$ cat config.mk
export PLATFORM = ihp-sg13g2
export DESIGN_NAME = mips_multicycle_control
export DESIGN_NICKNAME = d
export VERILOG_FILES = /design/src/rtl/mips_pkg.sv /design/src/rtl/alu_funct_decoder.sv /design/src/rtl/mips_multicycle_control.sv
export SDC_FILE = /design/constraint.sdc
export NUM_CORES = 1
export LEC_CHECK = 0
export CORE_MARGIN = 25
export CORE_UTILIZATION = 45
export DETAILED_ROUTE_END_ITERATION = 7
export DONT_BUFFER_PORTS = 1
export MAX_ROUTING_LAYER = Metal4
export SLEW_MARGIN = 30
export SYNTH_ARGS = -nofsm -noshare
export SYNTH_HDL_FRONTEND = slang
export SYNTH_SLANG_ARGS = --single-unit
$ cat constraint.sdc
create_clock -name clk -period 2.05 [get_ports clk]
set_input_delay 0.205 -clock clk [delete_from_list [all_inputs] [get_ports clk]]
set_output_delay 0.205 -clock clk [all_outputs]
set_load 0.01 [all_outputs]
$ cat src/rtl/mips_pkg.sv
// Shared encodings for the multi-cycle MIPS control path: ALU codes, opcodes,
// funct codes, datapath mux selects, FSM states and the registered control word.
package mips_pkg;

  localparam int unsigned OPCODE_W   = 6;
  localparam int unsigned FUNCT_W    = 6;
  localparam int unsigned ALU_CTRL_W = 4;
  localparam int unsigned SEL_W      = 2;
  localparam int unsigned COUNT_W    = 32;

  localparam logic [ALU_CTRL_W-1:0] ALU_ADD = 4'b0010;
  localparam logic [ALU_CTRL_W-1:0] ALU_SUB = 4'b0110;
  localparam logic [ALU_CTRL_W-1:0] ALU_AND = 4'b0000;
  localparam logic [ALU_CTRL_W-1:0] ALU_OR  = 4'b0001;
  localparam logic [ALU_CTRL_W-1:0] ALU_NOR = 4'b1100;
  localparam logic [ALU_CTRL_W-1:0] ALU_SLL = 4'b1001;

  localparam logic [OPCODE_W-1:0] OP_RTYPE = 6'b000000;
  localparam logic [OPCODE_W-1:0] OP_LW    = 6'b100011;
  localparam logic [OPCODE_W-1:0] OP_SW    = 6'b101011;
  localparam logic [OPCODE_W-1:0] OP_BEQ   = 6'b000100;
  localparam logic [OPCODE_W-1:0] OP_ADDI  = 6'b001000;
  localparam logic [OPCODE_W-1:0] OP_J     = 6'b000010;

  localparam logic [FUNCT_W-1:0] FN_ADD = 6'b100000;
  localparam logic [FUNCT_W-1:0] FN_SUB = 6'b100010;
  localparam logic [FUNCT_W-1:0] FN_AND = 6'b100100;
  localparam logic [FUNCT_W-1:0] FN_OR  = 6'b100101;
  localparam logic [FUNCT_W-1:0] FN_NOR = 6'b100111;
  localparam logic [FUNCT_W-1:0] FN_SLL = 6'b000000;

  localparam logic [SEL_W-1:0] SRC_A_PC      = 2'b00;
  localparam logic [SEL_W-1:0] SRC_A_REG     = 2'b01;
  localparam logic [SEL_W-1:0] SRC_A_SHAMT   = 2'b10;
  localparam logic [SEL_W-1:0] SRC_B_REG     = 2'b00;
  localparam logic [SEL_W-1:0] SRC_B_FOUR    = 2'b01;
  localparam logic [SEL_W-1:0] SRC_B_IMM     = 2'b10;
  localparam logic [SEL_W-1:0] SRC_B_IMM_SH2 = 2'b11;
  localparam logic [SEL_W-1:0] PC_SRC_ALU    = 2'b00;
  localparam logic [SEL_W-1:0] PC_SRC_ALUOUT = 2'b01;
  localparam logic [SEL_W-1:0] PC_SRC_JUMP   = 2'b10;

  typedef enum logic [3:0] {
    S_IDLE, S_FETCH, S_DECODE, S_MEM_ADDR, S_MEM_READ, S_MEM_WB, S_MEM_WRITE,
    S_EXECUTE, S_ALU_WB, S_BRANCH, S_ADDI_EXEC, S_ADDI_WB, S_JUMP, S_ILLEGAL
  } state_t;

  // Moore part of the control word; 'fetch' marks the cycle whose IR/PC writes wait on mem_ready.
  typedef struct packed {
    logic                  mem_read;
    logic                  mem_write;
    logic                  iord;
    logic                  fetch;
    logic                  pc_write;
    logic                  pc_write_cond;
    logic [SEL_W-1:0]      pc_source;
    logic [SEL_W-1:0]      alu_src_a;
    logic [SEL_W-1:0]      alu_src_b;
    logic [ALU_CTRL_W-1:0] alu_control;
    logic                  reg_write;
    logic                  reg_dst;
    logic                  mem_to_reg;
    logic                  illegal;
  } ctrl_t;

endpackage

$ cat src/rtl/alu_funct_decoder.sv
// R-type funct decode: ALU operation, shift flag and legality of the funct code.
module alu_funct_decoder
  import mips_pkg::*;
(
  input  logic [FUNCT_W-1:0]    funct,
  output logic [ALU_CTRL_W-1:0] alu_control,
  output logic                  is_shift,
  output logic                  supported
);

  always_comb begin
    alu_control = ALU_ADD;
    is_shift    = 1'b0;
    supported   = 1'b1;
    case (funct)
      FN_ADD:  alu_control = ALU_ADD;
      FN_SUB:  alu_control = ALU_SUB;
      FN_AND:  alu_control = ALU_AND;
      FN_OR:   alu_control = ALU_OR;
      FN_NOR:  alu_control = ALU_NOR;
      FN_SLL: begin
        alu_control = ALU_SLL;
        is_shift    = 1'b1;
      end
      default: supported = 1'b0;
    endcase
  end

endmodule

$ cat src/rtl/mips_multicycle_control.sv
// Multi-cycle MIPS main control FSM: sequences fetch/decode/execute/memory/writeback
// and drives datapath selects, ALU operation, memory strobes and a retired-instruction count.
module mips_multicycle_control
  import mips_pkg::*;
(
  input  logic                  clk,
  input  logic                  reset,
  input  logic [OPCODE_W-1:0]   opcode,
  input  logic [FUNCT_W-1:0]    funct,
  input  logic                  zero,
  input  logic                  mem_ready,
  output logic                  mem_read,
  output logic                  mem_write,
  output logic                  iord,
  output logic                  ir_write,
  output logic                  pc_en,
  output logic [SEL_W-1:0]      pc_source,
  output logic [SEL_W-1:0]      alu_src_a,
  output logic [SEL_W-1:0]      alu_src_b,
  output logic [ALU_CTRL_W-1:0] alu_control,
  output logic                  reg_write,
  output logic                  reg_dst,
  output logic                  mem_to_reg,
  output logic                  illegal,
  output logic [COUNT_W-1:0]    instr_count
);

  state_t               state_q, state_d;
  ctrl_t                ctrl_q, ctrl_d;
  logic [COUNT_W-1:0]   count_q, count_d;
  logic [ALU_CTRL_W-1:0] fn_alu;
  logic                 fn_shift;
  logic                 fn_ok;
  logic                 fetch_done;

  alu_funct_decoder u_funct_dec (
    .funct       (funct),
    .alu_control (fn_alu),
    .is_shift    (fn_shift),
    .supported   (fn_ok)
  );

  // Next state and retire counting.
  always_comb begin
    state_d = state_q;
    count_d = count_q;
    case (state_q)
      S_IDLE:   state_d = S_FETCH;
      S_FETCH:  if (mem_ready) state_d = S_DECODE;
      S_DECODE: begin
        case (opcode)
          OP_LW, OP_SW: state_d = S_MEM_ADDR;
          OP_RTYPE:     state_d = fn_ok ? S_EXECUTE : S_ILLEGAL;
          OP_BEQ:       state_d = S_BRANCH;
          OP_ADDI:      state_d = S_ADDI_EXEC;
          OP_J:         state_d = S_JUMP;
          default:      state_d = S_ILLEGAL;
        endcase
      end
      S_MEM_ADDR:  state_d = (opcode == OP_LW) ? S_MEM_READ : S_MEM_WRITE;
      S_MEM_READ:  if (mem_ready) state_d = S_MEM_WB;
      S_MEM_WRITE: begin
        if (mem_ready) begin
          state_d = S_FETCH;
          count_d = count_q + COUNT_W'(1);
        end
      end
      S_EXECUTE:   state_d = S_ALU_WB;
      S_ADDI_EXEC: state_d = S_ADDI_WB;
      S_MEM_WB, S_ALU_WB, S_ADDI_WB, S_BRANCH, S_JUMP: begin
        state_d = S_FETCH;
        count_d = count_q + COUNT_W'(1);
      end
      S_ILLEGAL:   state_d = S_FETCH;
      default:     state_d = S_IDLE;
    endcase
  end

  // Control word for the state being entered, so outputs come straight from flops.
  always_comb begin
    ctrl_d = '0;
    case (state_d)
      S_FETCH: begin
        ctrl_d.mem_read    = 1'b1;
        ctrl_d.fetch       = 1'b1;
        ctrl_d.alu_src_a   = SRC_A_PC;
        ctrl_d.alu_src_b   = SRC_B_FOUR;
        ctrl_d.alu_control = ALU_ADD;
        ctrl_d.pc_source   = PC_SRC_ALU;
      end
      S_DECODE: begin
        ctrl_d.alu_src_a   = SRC_A_PC;
        ctrl_d.alu_src_b   = SRC_B_IMM_SH2;
        ctrl_d.alu_control = ALU_ADD;
      end
      S_MEM_ADDR, S_ADDI_EXEC: begin
        ctrl_d.alu_src_a   = SRC_A_REG;
        ctrl_d.alu_src_b   = SRC_B_IMM;
        ctrl_d.alu_control = ALU_ADD;
      end
      S_MEM_READ: begin
        ctrl_d.mem_read = 1'b1;
        ctrl_d.iord     = 1'b1;
      end
      S_MEM_WB: begin
        ctrl_d.reg_write  = 1'b1;
        ctrl_d.mem_to_reg = 1'b1;
      end
      S_MEM_WRITE: begin
        ctrl_d.mem_write = 1'b1;
        ctrl_d.iord      = 1'b1;
      end
      S_EXECUTE: begin
        ctrl_d.alu_src_a   = fn_shift ? SRC_A_SHAMT : SRC_A_REG;
        ctrl_d.alu_src_b   = SRC_B_REG;
        ctrl_d.alu_control = fn_alu;
      end
      S_ALU_WB: begin
        ctrl_d.reg_write = 1'b1;
        ctrl_d.reg_dst   = 1'b1;
      end
      S_BRANCH: begin
        ctrl_d.alu_src_a     = SRC_A_REG;
        ctrl_d.alu_src_b     = SRC_B_REG;
        ctrl_d.alu_control   = ALU_SUB;
        ctrl_d.pc_write_cond = 1'b1;
        ctrl_d.pc_source     = PC_SRC_ALUOUT;
      end
      S_ADDI_WB: ctrl_d.reg_write = 1'b1;
      S_JUMP: begin
        ctrl_d.pc_write  = 1'b1;
        ctrl_d.pc_source = PC_SRC_JUMP;
      end
      S_ILLEGAL: ctrl_d.illegal = 1'b1;
      default: ;
    endcase
  end

  always_ff @(posedge clk or posedge reset) begin
    if (reset) begin
      state_q <= S_IDLE;
      ctrl_q  <= '0;
      count_q <= '0;
    end else begin
      state_q <= state_d;
      ctrl_q  <= ctrl_d;
      count_q <= count_d;
    end
  end

  // Fetch-cycle IR/PC writes and the branch PC enable see same-cycle mem_ready/zero.
  assign fetch_done  = ctrl_q.fetch & mem_ready;
  assign ir_write    = fetch_done;
  assign pc_en       = ctrl_q.pc_write | fetch_done | (ctrl_q.pc_write_cond & zero);

  assign mem_read    = ctrl_q.mem_read;
  assign mem_write   = ctrl_q.mem_write;
  assign iord        = ctrl_q.iord;
  assign pc_source   = ctrl_q.pc_source;
  assign alu_src_a   = ctrl_q.alu_src_a;
  assign alu_src_b   = ctrl_q.alu_src_b;
  assign alu_control = ctrl_q.alu_control;
  assign reg_write   = ctrl_q.reg_write;
  assign reg_dst     = ctrl_q.reg_dst;
  assign mem_to_reg  = ctrl_q.mem_to_reg;
  assign illegal     = ctrl_q.illegal;
  assign instr_count = count_q;

endmodule

# == Yosys cells after proc, flatten, opt, wreduce, memory -nomap -nowiden ==
# Cells that the tools add are included.
# totals
register_bits,56
latch_bits,0
mem_bits_rw,0
rom_bits,0
inputBits,16
memories,0
# classes
addsub,1
n_mul,0
div,0
order_cmp,0
eq_ne,37
shifts,0
mux,25
n_bitwise,4
reduce_logical,13
# op_table
cell,n
32-bit case mux with 2 select lines,1
"4-bit == test, second input constant",12
"6-bit == test, second input constant",7
4-bit case mux with 5 select lines,2
8-bit case mux with 5 select lines,1
"32-bit by 1-bit adder with 32-bit output, second input constant",1
"4-bit by 3-bit == test with 1-bit output, second input constant",8
32-bit two-way mux,1
4-bit case mux with 8 select lines,1
"4-bit by 2-bit == test with 1-bit output, second input constant",4
4-bit two-way mux,4
6-bit zero test,2
1-bit two-way mux,12
"4-bit by 1-bit == test with 1-bit output, second input constant",2
2-bit OR reduction,4
7-bit OR reduction,1
"6-bit by 2-bit == test with 1-bit output, second input constant",1
"6-bit by 3-bit == test with 1-bit output, second input constant",1
"6-bit by 4-bit == test with 1-bit output, second input constant",1
6-bit OR reduction,1
5-bit OR reduction,1
4-bit zero test,1
2-bit two-way mux,2
2-bit case mux with 2 select lines,1
6 further kinds,8

# == Depth between registers and ports, before layout ==
# Gate-level depths: netlist (run 1).
# depth
word_depth,9
depth_mapped,8
ltp_nobuf,6

# == By module ==
# Synthesis (run 1) repeated with hierarchy kept, for this count alone.
# hier_totals
hier_cells,271
area_unflattened_um2,4915.1
# by_module_without_submodules
mod,n_inst,cells_each,area_each_um2,seq_area_each_um2
mips_multicycle_control,1,252,4713.7,2645.4
alu_funct_decoder,1,19,201.4,0.0

# == Worst setup path after synthesis (run 1) ==
# Ideal clock, no wire load.
# synth_path
path_kind,reg2reg
from,"register count_q[8], in the netlist instr_count[8]"
to,"register count_q[22], in the netlist instr_count[22]"
setup_ns,0.124
t_arrival_ns,1.248
slack_ns,0.677
path_stages_with_launch,9
n_path_buf,2
period_less_slack_ns,1.373
cell_sequence,dfrbpq_1 -> and4_1 -> and3_1 -> buf_8 -> nand3_1 -> nor4_2 -> buf_8 -> nand3_1 -> xnor2_1
# synth_between
elab_chain_len,3
# synth_lines
element,line_no,rtl
from (decl),mips_multicycle_control.sv:30,"logic [COUNT_W-1:0] count_q, count_d;"
from (signal assigned),mips_multicycle_control.sv:147,count_q <= count_d;
32-bit by 1-bit adder with 32-bit output *,"mips_multicycle_control.sv:65, mips_multicycle_control.sv:72",
32-bit two-way mux,mips_multicycle_control.sv:63,if (mem_ready) begin
32-bit case mux with 2 select lines *,mips_multicycle_control.sv:47,case (state_q)
# Every way passes the cells marked *; elsewhere a longest branch is shown, timed or not. The select of a mux whose other input is x is not followed.
# A chain may end at the register's enable or synchronous reset.

# == Worst setup path in the final report (run 1) ==
# layout_path
from,register state_q[2]
to,"register count_q[24], in the netlist instr_count[24]"
# layout_between
elab_chain_len,4
word_cells_on_any_way,11
classes_between,eq/ne: 7; mux: 1; reduce/logical: 3
# layout_lines
element,line_no,rtl
from (decl),mips_multicycle_control.sv:28,"state_t state_q, state_d;"
from (signal assigned),mips_multicycle_control.sv:145,state_q <= state_d;
4-bit by 3-bit == test with 1-bit output or 4-bit == test (tied branches),mips_multicycle_control.sv:47,
5-bit OR reduction,--,
2-bit nonzero test (no line),--,
2-bit AND reduction (no line),--,
# Several ways; a longest one is shown, not always the timed one.

==> results.tsv, run 1 <==
metric	value	unit
achievable clock frequency	0.608	GHz
total of endpoints with negative setup slack in the final report	0	
Worst setup EP type	register	
cells taking the most area after synthesis	dfrbpq_1 (55%), xnor2_1 (8.4%), nand3_1 (3.4%)	
number of cell rows	27	
clock transition at the register clock pins on the worst setup and hold paths after CTS	0.05	ns
TritonCTS clock tree	done	
drt wl/cell	30.1	um
deepest level of the CTS H-tree	3	
share of cells above drive strength 1	4.73	%
DRC violation count after routing	0	
final critical-path share of the clock period	80.3	%
total negative slack	0	ns
Final Critical Period	1.65	ns
number of CTS-inserted buffers	9	
post-detailed-route via-to-cell ratio	6.55	
overflow left after global routing	0	
vias	1800	
nets@finish	291	
nets in the synthesized netlist	284	
critical path required time	2.16	ns
Initial Util	46.1	%
synthesized instance count	268	
number of nets with antenna violations after routing	0	
buffer cell driving the clock tree root	buf_4	
total area of multi-input combinational cells	0.00195	mm^2
Routed WL	8270	um
largest vdd supply drop	4.69	mV
worst relative slew slack	83.1	%
maximum number of pins on one net before global-route repair	10	
PD cells	549	mW/mm^2
FF/Latch Area	0.00265	mm^2
number of ports placed on the die boundary	67	
classification of the worst setup path	register to register	
Unique masters post-synth	29	
biggest area consumer among synthesized cells	dfrbpq_1	
count of state elements after synthesis	54	
biggest fanout along the worst timing path	8	
maximum count of clock buffers along a single path	2	
DP Wirelength	6620	um
die width	154	um
die area	0.0236	mm^2
fillcell total	620	
via count of the first global-routing pass	1949	
Startpoint Class	register	
leakage power of the design	365	nW
final core utilization	46.9	%
number of design-rule violations left by the first detailed-router iteration	100	
ANT cells	0	
area of the core	0.0105	mm^2
class of the tightest hold or removal check	input port to register	
YS warnings	1	
post-placement setup slack	0.401	ns
first-pass iteration count of the detailed router	4	
worst clock skew on the final layout	0.00582	ns
final worst-path setup slack	0.404	ns
count of port buffers added during placement	0	
unrepaired setup endpoints after global routing	no	
max-fanout violation count	0	
total routing usage reported by global routing	6.87	%
total power of the final layout	2.70	mW
proportion of synthesized chip area in sequential cells	54.8	%
Post-CTS Setup Bufs	0	
Fin. Hold Viols	0	
final-report max-slew violation count	0	
cts-stage hold buffer count	0	
Syn Area/Cell	18.0	um^2
Worst Path Arrival	1.76	ns
antenna violations before repair	0	
Final GP Congestion	0.637	
area of the mapped netlist	0.00483	mm^2
pin slew with the least headroom to its limit	0.423	ns
slack of the worst reg-to-reg path	0.40	ns
outcome	finished, final reports clean	
first-pass GRT wire length	12900	um
Clock Sink Count	54	
Synth-to-Final Area Change	1.73	%
Skew-Pair Late Insertion Delay	0.23	ns
post-cts gate resize count	0	
die height	154	um
flip-flop count of the largest register, all copies and words added	32	
tap cell count	0	
count of max-cap constraint violations	0	
proportion of netlist area held by the largest area contributor	54.8	%
-- where the power goes --
part / internal, mW / switching [mW] / total, mW
logic: 0.205 / 0.305 / 0.510
clock network: 0.165 / 0.214 / 0.379
registers: 1.68 / 0.128 / 1.81
-- routing by layer --
| metal | GRT usage (%) | routed length, um |
|---|---|---|
| Metal5 | - | 0 |
| Metal4 | 0 | 57 |
| Metal3 | 7.88 | 3780 |
| Metal2 | 12.4 | 4430 |
-- worst paths after layout --
kind	from	to	depth (start not counted)
setup reg to reg	state_q[2]	instr_count[24]	8
hold reg to reg	instr_count[31]	instr_count[31]	1
setup / recovery	state_q[2]	instr_count[24]	8
max in group asynchronous	reset	state_q[3]	3
hold / removal	funct[1]	alu_control[0]	1
min in group asynchronous	reset	instr_count[28]	1
-- logic make-up (layout without fill, tap and decap cells) --
family	after synthesis	in the layout	share of synthesized area, %
buffers and inverters	30	37	4.88
and+or+nand+nor	120	120	24.0
AOI/OAI and AO/OA	29	29	5.89
xor gates and xnor gates	35	35	10.5
DFF	54	54	54.8
-- stage by stage --
stage               hold WS (ns)  cells  instance area (um^2)
finish                    0.0335    275                  4920
detailed placement         0.273    264                  4770
global placement           0.271    264                  4770
global route             0.00532    275                  4920
CTS                       0.0208    275                  4920
floorplan                  0.264    268                  4830
-- cell usage in the layout, fill, tap and decap left out --
| cell type | count |
|---|---|
| dfrbpq_1 | 54 |
| xnor2_1 | 28 |
| nand3_1 | 18 |
| nand2_1 | 17 |
| buf_1 | 15 |
| nor2_1 | 14 |
| inv_1 | 12 |
| and2_1 | 12 |
| nand4_1 | 11 |
| o21ai_1 | 11 |
| nor3_1 | 10 |
| a21oi_1 | 10 |
| buf_4 | 10 |
| xor2_1 | 7 |
| and3_1 | 6 |
| and4_1 | 5 |
| nor2b_1 | 5 |
| a22oi_1 | 5 |
| nand2b_1 | 5 |
| or2_1 | 4 |
| nor4_1 | 3 |
| nand3b_1 | 3 |
| or4_1 | 3 |
| nor2b_2 | 2 |
| a21o_1 | 2 |
| nor4_2 | 1 |
| a221oi_1 | 1 |
| or3_1 | 1 |
-- layout make-up --
cell class | count | area share, %
clock buffers | 9 | 2.66
repair buffers | 16 | 2.51
inverters | 10 | 1.11
flip-flops and latches | 54 | 53.8
clock inverters | 2 | 0.221
multi-input cells | 184 | 39.7
-- synth_stat cells --
master / count
nand3b_1: 3
nand2_1: 17
nand2b_1: 5
a221oi_1: 1
dfrbpq_1: 54
a21oi_1: 10
and2_1: 12
buf_2: 2
xor2_1: 7
inv_1: 10
or2_1: 4
a22oi_1: 5
nor3_1: 10
a21o_1: 2
nor2b_1: 5
xnor2_1: 28
and4_1: 5
nand4_1: 11
or4_1: 3
nor4_1: 3
nor2_1: 14
and3_1: 6
or3_1: 1
nor2b_2: 2
buf_1: 16
buf_8: 2
nand3_1: 18
nor4_2: 1
o21ai_1: 11
-- critical path, stage by stage, from the launching register on --
cell      delay (ns)
dfrbpq_1        0.18
buf_1           0.13
and2_1          0.10
nor3_1          0.13
a22oi_1         0.18
nor4_2          0.33
buf_4           0.21
nand4_1         0.14
xnor2_1         0.12
Note: power is estimated with default switching activity, not from simulation.
==> inputs of run 2 (changes only) <==
==> constraint.sdc (replaced) <==
create_clock -name clk -period 1.7 [get_ports clk]
set_input_delay 0.17 -clock clk [delete_from_list [all_inputs] [get_ports clk]]
set_output_delay 0.17 -clock clk [all_outputs]
set_load 0.01 [all_outputs]
==> run 2 against run 1 <==
  * Clock-buffer cell count did not move
  * Highest routed layer unchanged
  * Setup slack worse by 0.22 ns
  * Critical path type unchanged
  * Power grew 21%
  * Core utilization grew 1.1 points
  * Critical endpoint is now instr_count[9]
==> results.tsv, run 2 (same netlist as run 1, synthesis figures left out) <==
metric	value	unit
deepest level of the CTS H-tree	3	
max-fanout violation count	0	
ANT cells	0	
critical path's top delay family	simple AND/OR/NAND/NOR gates	
DRC violation count after routing	0	
capturing point of the worst reg2reg path	instr_count[9]	
Final GP Congestion	0.649	
nets@finish	304	
biggest fanout along the worst timing path	8	
count of max-cap constraint violations	0	
post-placement setup slack	0.207	ns
slowest stage delay, CP	0.25	ns
first-pass iteration count of the detailed router	4	
crit path from	state_q[2]	
number of CTS-inserted buffers	9	
die height	154	um
achievable clock frequency	0.661	GHz
fillcell total	613	
fin cells	288	
Startpoint Class	register	
Synth-to-Final Area Change	4.06	%
last element of the critical path	instr_count[9]	
area of the core	0.0105	mm^2
classification of the worst setup path	register to register	
TritonCTS clock tree	done	
PD cells	649	mW/mm^2
worst clock skew on the final layout	0.00384	ns
most frequent cells in the layout	dfrbpq_1 (54), xnor2_1 (28), buf_1 (27)	
tap cell count	0	
GR Metal4 Demand/Resource	0	%
total routing usage reported by global routing	6.99	%
Most Used Layer, Global Route	Metal2	
vias	1820	
slack of the worst reg-to-reg path	0.19	ns
outcome	finished, final reports clean	
wire length on Metal4	64	um
share of cells above drive strength 1	4.51	%
post-detailed-route via-to-cell ratio	6.32	
total of endpoints with negative setup slack in the final report	0	
total negative slack	0	ns
via count of the first global-routing pass	1925	
Worst Path Arrival	1.63	ns
Routed WL	8390	um
number of design-rule violations left by the first detailed-router iteration	74	
startpoint of the lowest-slack register-to-register path	state_q[2]	
total power of the final layout	3.27	mW
final critical-path share of the clock period	88.9	%
overflow left after global routing	0	
count of port buffers added during placement	0	
Post-CTS Setup Bufs	0	
Clock Sink Count	54	
DRT Metal2 WL	4560	um
worst relative slew slack	88.0	%
number of ports placed on the die boundary	67	
drt wl/cell	29.1	um
critical path required time	1.82	ns
pin slew with the least headroom to its limit	0.300	ns
die width	154	um
worst hold slack	0.0392	ns
Slowest cell on crit path	dfrbpq_1	
dominant cell type by count on the critical path	buf_1	
class of the tightest hold or removal check	input port to register	
unrepaired setup endpoints after global routing	no	
Buf/Inv on CP	3	
Metal3 demand-to-capacity share in global routing	7.82	%
final-report max-slew violation count	0	
most common cell after layout, fill and taps aside	dfrbpq_1	
die area	0.0236	mm^2
maximum count of clock buffers along a single path	2	
Skew-Pair Late Insertion Delay	0.23	ns
Fin. Hold Viols	0	
first-pass GRT wire length	13200	um
leakage power of the design	360	nW
DP Wirelength	6640	um
cts-stage hold buffer count	1	
number of nets with antenna violations after routing	0	
Final Critical Period	1.51	ns
Worst setup EP type	register	
clock transition at the register clock pins on the worst setup and hold paths after CTS	0.05	ns
flip-flop count of the largest register, all copies and words added	32	
antenna violations before repair	0	
cell area after placement	0.00487	mm^2
Metal2 Usage GRT	12.9	%
maximum number of pins on one net before global-route repair	10	
buffer cell driving the clock tree root	buf_4	
post-cts gate resize count	0	
critical-path cell list	nor2b_2 > and4_1 > a22oi_1 > buf_1 > nor3_1 > buf_1 > buf_1 > nand3_1 > xnor2_1	
Initial Util	46.1	%
number of cell rows	27	
final worst-path setup slack	0.188	ns
final core utilization	48.0	%
Non-Filler Cell Area, Final	0.00503	mm^2
Cells after DPL	276	
amount of wire on Metal3 after detailed routing	3770	um
path length in cells of the critical path	9	
number of cells on the worst reg-to-reg path	9	
largest vdd supply drop	4.88	mV
## run 2: changes by cell type in the layout (fill, tap and decap cells not counted)
cell and delta:
buf_1 +12, dlygate4sd3_1 +1, buf_4 -1, buf_8 +1
## run 2: power by group
part           switching [mW]  internal, mW
Sequential              0.160          2.02
Combinational           0.367         0.259
Clock                   0.255         0.199
Total                   0.783          2.48
## run 2: metal layers
layer / part of all wire (%) / vias up
Metal1: - / 991
Metal2: 54 / 816
Metal3: 45 / 13
Metal4: 0.76 / 0
Metal5: 0 / -
## run 2: worst min-delay path by stage
stage | from | cells after the start | slack [ns] | end
detailed placement | funct[1] | 1 | 0.23 | alu_control[0]
CTS | mem_ready | 2 | 0.04 | mem_to_reg
global route | mem_ready | 2 | 0.02 | mem_to_reg
floorplan | funct[1] | 1 | 0.23 | alu_control[0]
global placement | funct[1] | 1 | 0.24 | alu_control[0]
finish | mem_ready | 2 | 0.04 | mem_to_reg
## run 2: cell type report
class | instances | area, um^2 | area share, %
Inverter | 10 | 54.4 | 1.08
Multi-Input combinational cell | 184 | 1950 | 38.8
Sequential cell | 54 | 2650 | 52.6
Timing Repair Buffer | 29 | 236 | 4.69
Clock inverter | 2 | 10.9 | 0.217
Clock buffer | 9 | 131 | 2.60
## run 2: worst register-to-register path, stage by stage, from the launching register on
cell,delay (ns)
dfrbpq_1,0.25
nor2b_2,0.17
and4_1,0.18
a22oi_1,0.10
buf_1,0.12
nor3_1,0.10
buf_1,0.17
buf_1,0.12
nand3_1,0.10
xnor2_1,0.10
==> inputs of run 3 (changes only) <==
--- a/config.mk
+++ b/config.mk
@@ -5,11 +5,14 @@
 export SDC_FILE = /design/constraint.sdc
 export NUM_CORES = 1
 export LEC_CHECK = 0
+export CORE_ASPECT_RATIO = 0.75
 export CORE_MARGIN = 25
 export CORE_UTILIZATION = 45
 export DETAILED_ROUTE_END_ITERATION = 7
 export DONT_BUFFER_PORTS = 1
+export HOLD_SLACK_MARGIN = 0.1
 export MAX_ROUTING_LAYER = Metal4
+export RECOVER_POWER = 100
 export SLEW_MARGIN = 30
 export SYNTH_ARGS = -nofsm -noshare
 export SYNTH_HDL_FRONTEND = slang
==> run 3 against run 2 <==
  * Sequential share of layout area down 0.25 points
  * Global-route usage down 0.14 points
  * First-iteration DRC count rose to 2.6 times the previous value
  * Flip-flop and latch count unchanged
  * Register-to-register slack worse by 0.04 ns
  * Via count up 2.0%
  * Clock skew up 0.0016 ns
  * Final cell count down 0.35%
  * Sequential power about the same
==> results.tsv, run 3 (same netlist as run 1, synthesis figures left out) <==
metric	value	unit
achievable clock frequency	0.646	GHz
Worst Path Arrival	1.67	ns
first-pass GRT wire length	13100	um
drt wl/cell	29.7	um
nets@finish	303	
largest vdd supply drop	10.6	mV
post-detailed-route via-to-cell ratio	6.47	
internal power consumption	2.48	mW
vias	1856	
clock transition at the register clock pins on the worst setup and hold paths after CTS	0.05	ns
classification of the worst setup path	register to register	
maximum count of clock buffers along a single path	2	
die width	170	um
overflow left after global routing	0	
count of port buffers added during placement	0	
final core utilization	48.8	%
Flop pwr share	67.2	%
flip-flop count of the largest register, all copies and words added	32	
number of cell rows	23	
post-cts gate resize count	0	
power share of the combinational group	18.9	%
final critical-path share of the clock period	91.0	%
total of endpoints with negative setup slack in the final report	0	
pin slew with the least headroom to its limit	0.358	ns
most frequent cells in the layout	dfrbpq_1 (54), xnor2_1 (28), buf_1 (21)	
worst clock skew on the final layout	0.00546	ns
number of nets with antenna violations after routing	0	
count of max-cap constraint violations	0	
Synth-to-Final Area Change	4.54	%
Fin. Hold Viols	0	
max-fanout violation count	0	
switching share of power	23.6	%
Initial Util	46.7	%
number of ports placed on the die boundary	67	
die area	0.0237	mm^2
ANT cells	0	
area of the core	0.0103	mm^2
final worst-path setup slack	0.152	ns
number of design-rule violations left by the first detailed-router iteration	194	
tap cell count	0	
clock power share	13.9	%
Final GP Congestion	0.640	
first-pass iteration count of the detailed router	4	
leakage power of the design	354	nW
Cells after DPL	270	
PD cells	644	mW/mm^2
Startpoint Class	register	
class of the tightest hold or removal check	input port to register	
maximum number of pins on one net before global-route repair	9	
buffer cell driving the clock tree root	buf_4	
total negative slack	0	ns
share of cells above drive strength 1	4.53	%
antenna violations before repair	0	
total routing usage reported by global routing	6.85	%
post-placement setup slack	0.137	ns
Final Critical Period	1.55	ns
via count of the first global-routing pass	1962	
unrepaired setup endpoints after global routing	no	
outcome	finished, final reports clean	
Routed WL	8530	um
TritonCTS clock tree	done	
DP Wirelength	6740	um
final-report max-slew violation count	0	
fin cells	287	
number of CTS-inserted buffers	9	
worst relative slew slack	85.7	%
Skew-Pair Late Insertion Delay	0.23	ns
most common cell after layout, fill and taps aside	dfrbpq_1	
critical path required time	1.82	ns
die height	140	um
deepest level of the CTS H-tree	3	
Worst setup EP type	register	
biggest fanout along the worst timing path	8	
DRC violation count after routing	0	
Clock Sink Count	54	
Switching Power	0.768	mW
==> run 3: changes by cell type in the layout (fill, tap and decap cells not counted) <==
cell / change
buf_2: +1
buf_1: -6
buf_8: -1
dlygate4sd3_1: +5
==> run 3: cell type report <==
| cell class | count | area (um^2) |
|---|---|---|
| Fill cell | 597 | 5300 |
| Sequential cell | 54 | 2650 |
| Multi-Input combinational cell | 184 | 1950 |
| Timing Repair Buffer | 28 | 259 |
| Clock buffer | 9 | 131 |
| Inverter | 10 | 54.4 |
| Clock inverter | 2 | 10.9 |
==> run 3: timing repair <==
item,CTS,global route
endpoints found under the hold margin,6,0
hold buffers,6,0
setup buffers,0,0
==> run 3: layer usage <==
metal	wire (um)	up-vias	track usage, %	part of all wire (%)
Metal1	-	995	-	-
Metal2	4280	853	11.6	50
Metal3	4220	8	8.50	49
Metal4	31	0	0	0.36
Metal5	0	-	-	0
==> run 3: metrics by stage <==
stage | total power [mW] | hold slack [ns] | area, um^2
floorplan | 2.67 | 0.229 | 4830
global placement | 2.82 | 0.239 | 4810
detailed placement | 2.83 | 0.243 | 4810
CTS | 3.29 | 0.111 | 5050
global route | 3.44 | 0.121 | 5050
finish | 3.25 | 0.126 | 5050
==> run 3: final timing paths <==
check / startpoint / endpoint / slack, ns / cells after the start
setup / recovery: state_q[2] / instr_count[19] / 0.15 / 8
max in group asynchronous: reset / instr_count[0] / 1.04 / 3
setup reg to reg: state_q[2] / instr_count[19] / 0.15 / 8
hold reg to reg: instr_count[31] / instr_count[31] / 0.32 / 1
min in group asynchronous: reset / instr_count[26] / 0.21 / 1
hold / removal: funct[2] / alu_control[3] / 0.13 / 2
==> run 3: critical path, cell delays in order, from the launching register on <==
cell and delay (ns):
dfrbpq_1 0.26, nor2b_2 0.17, and4_1 0.18, a22oi_1 0.15
nor4_2 0.20, buf_1 0.19, buf_1 0.12, nand2_1 0.07
xnor2_1 0.09
==> run 3: power groups by stage <==
| stage | registers (mW) | logic [mW] | clock network [mW] |
|---|---|---|---|
| floorplan | 2.14 | 0.524 | 0 |
| global placement | 2.22 | 0.605 | 0 |
| detailed placement | 2.23 | 0.605 | 0 |
| CTS | 2.20 | 0.620 | 0.471 |
| global route | 2.22 | 0.705 | 0.511 |
| finish | 2.19 | 0.615 | 0.451 |
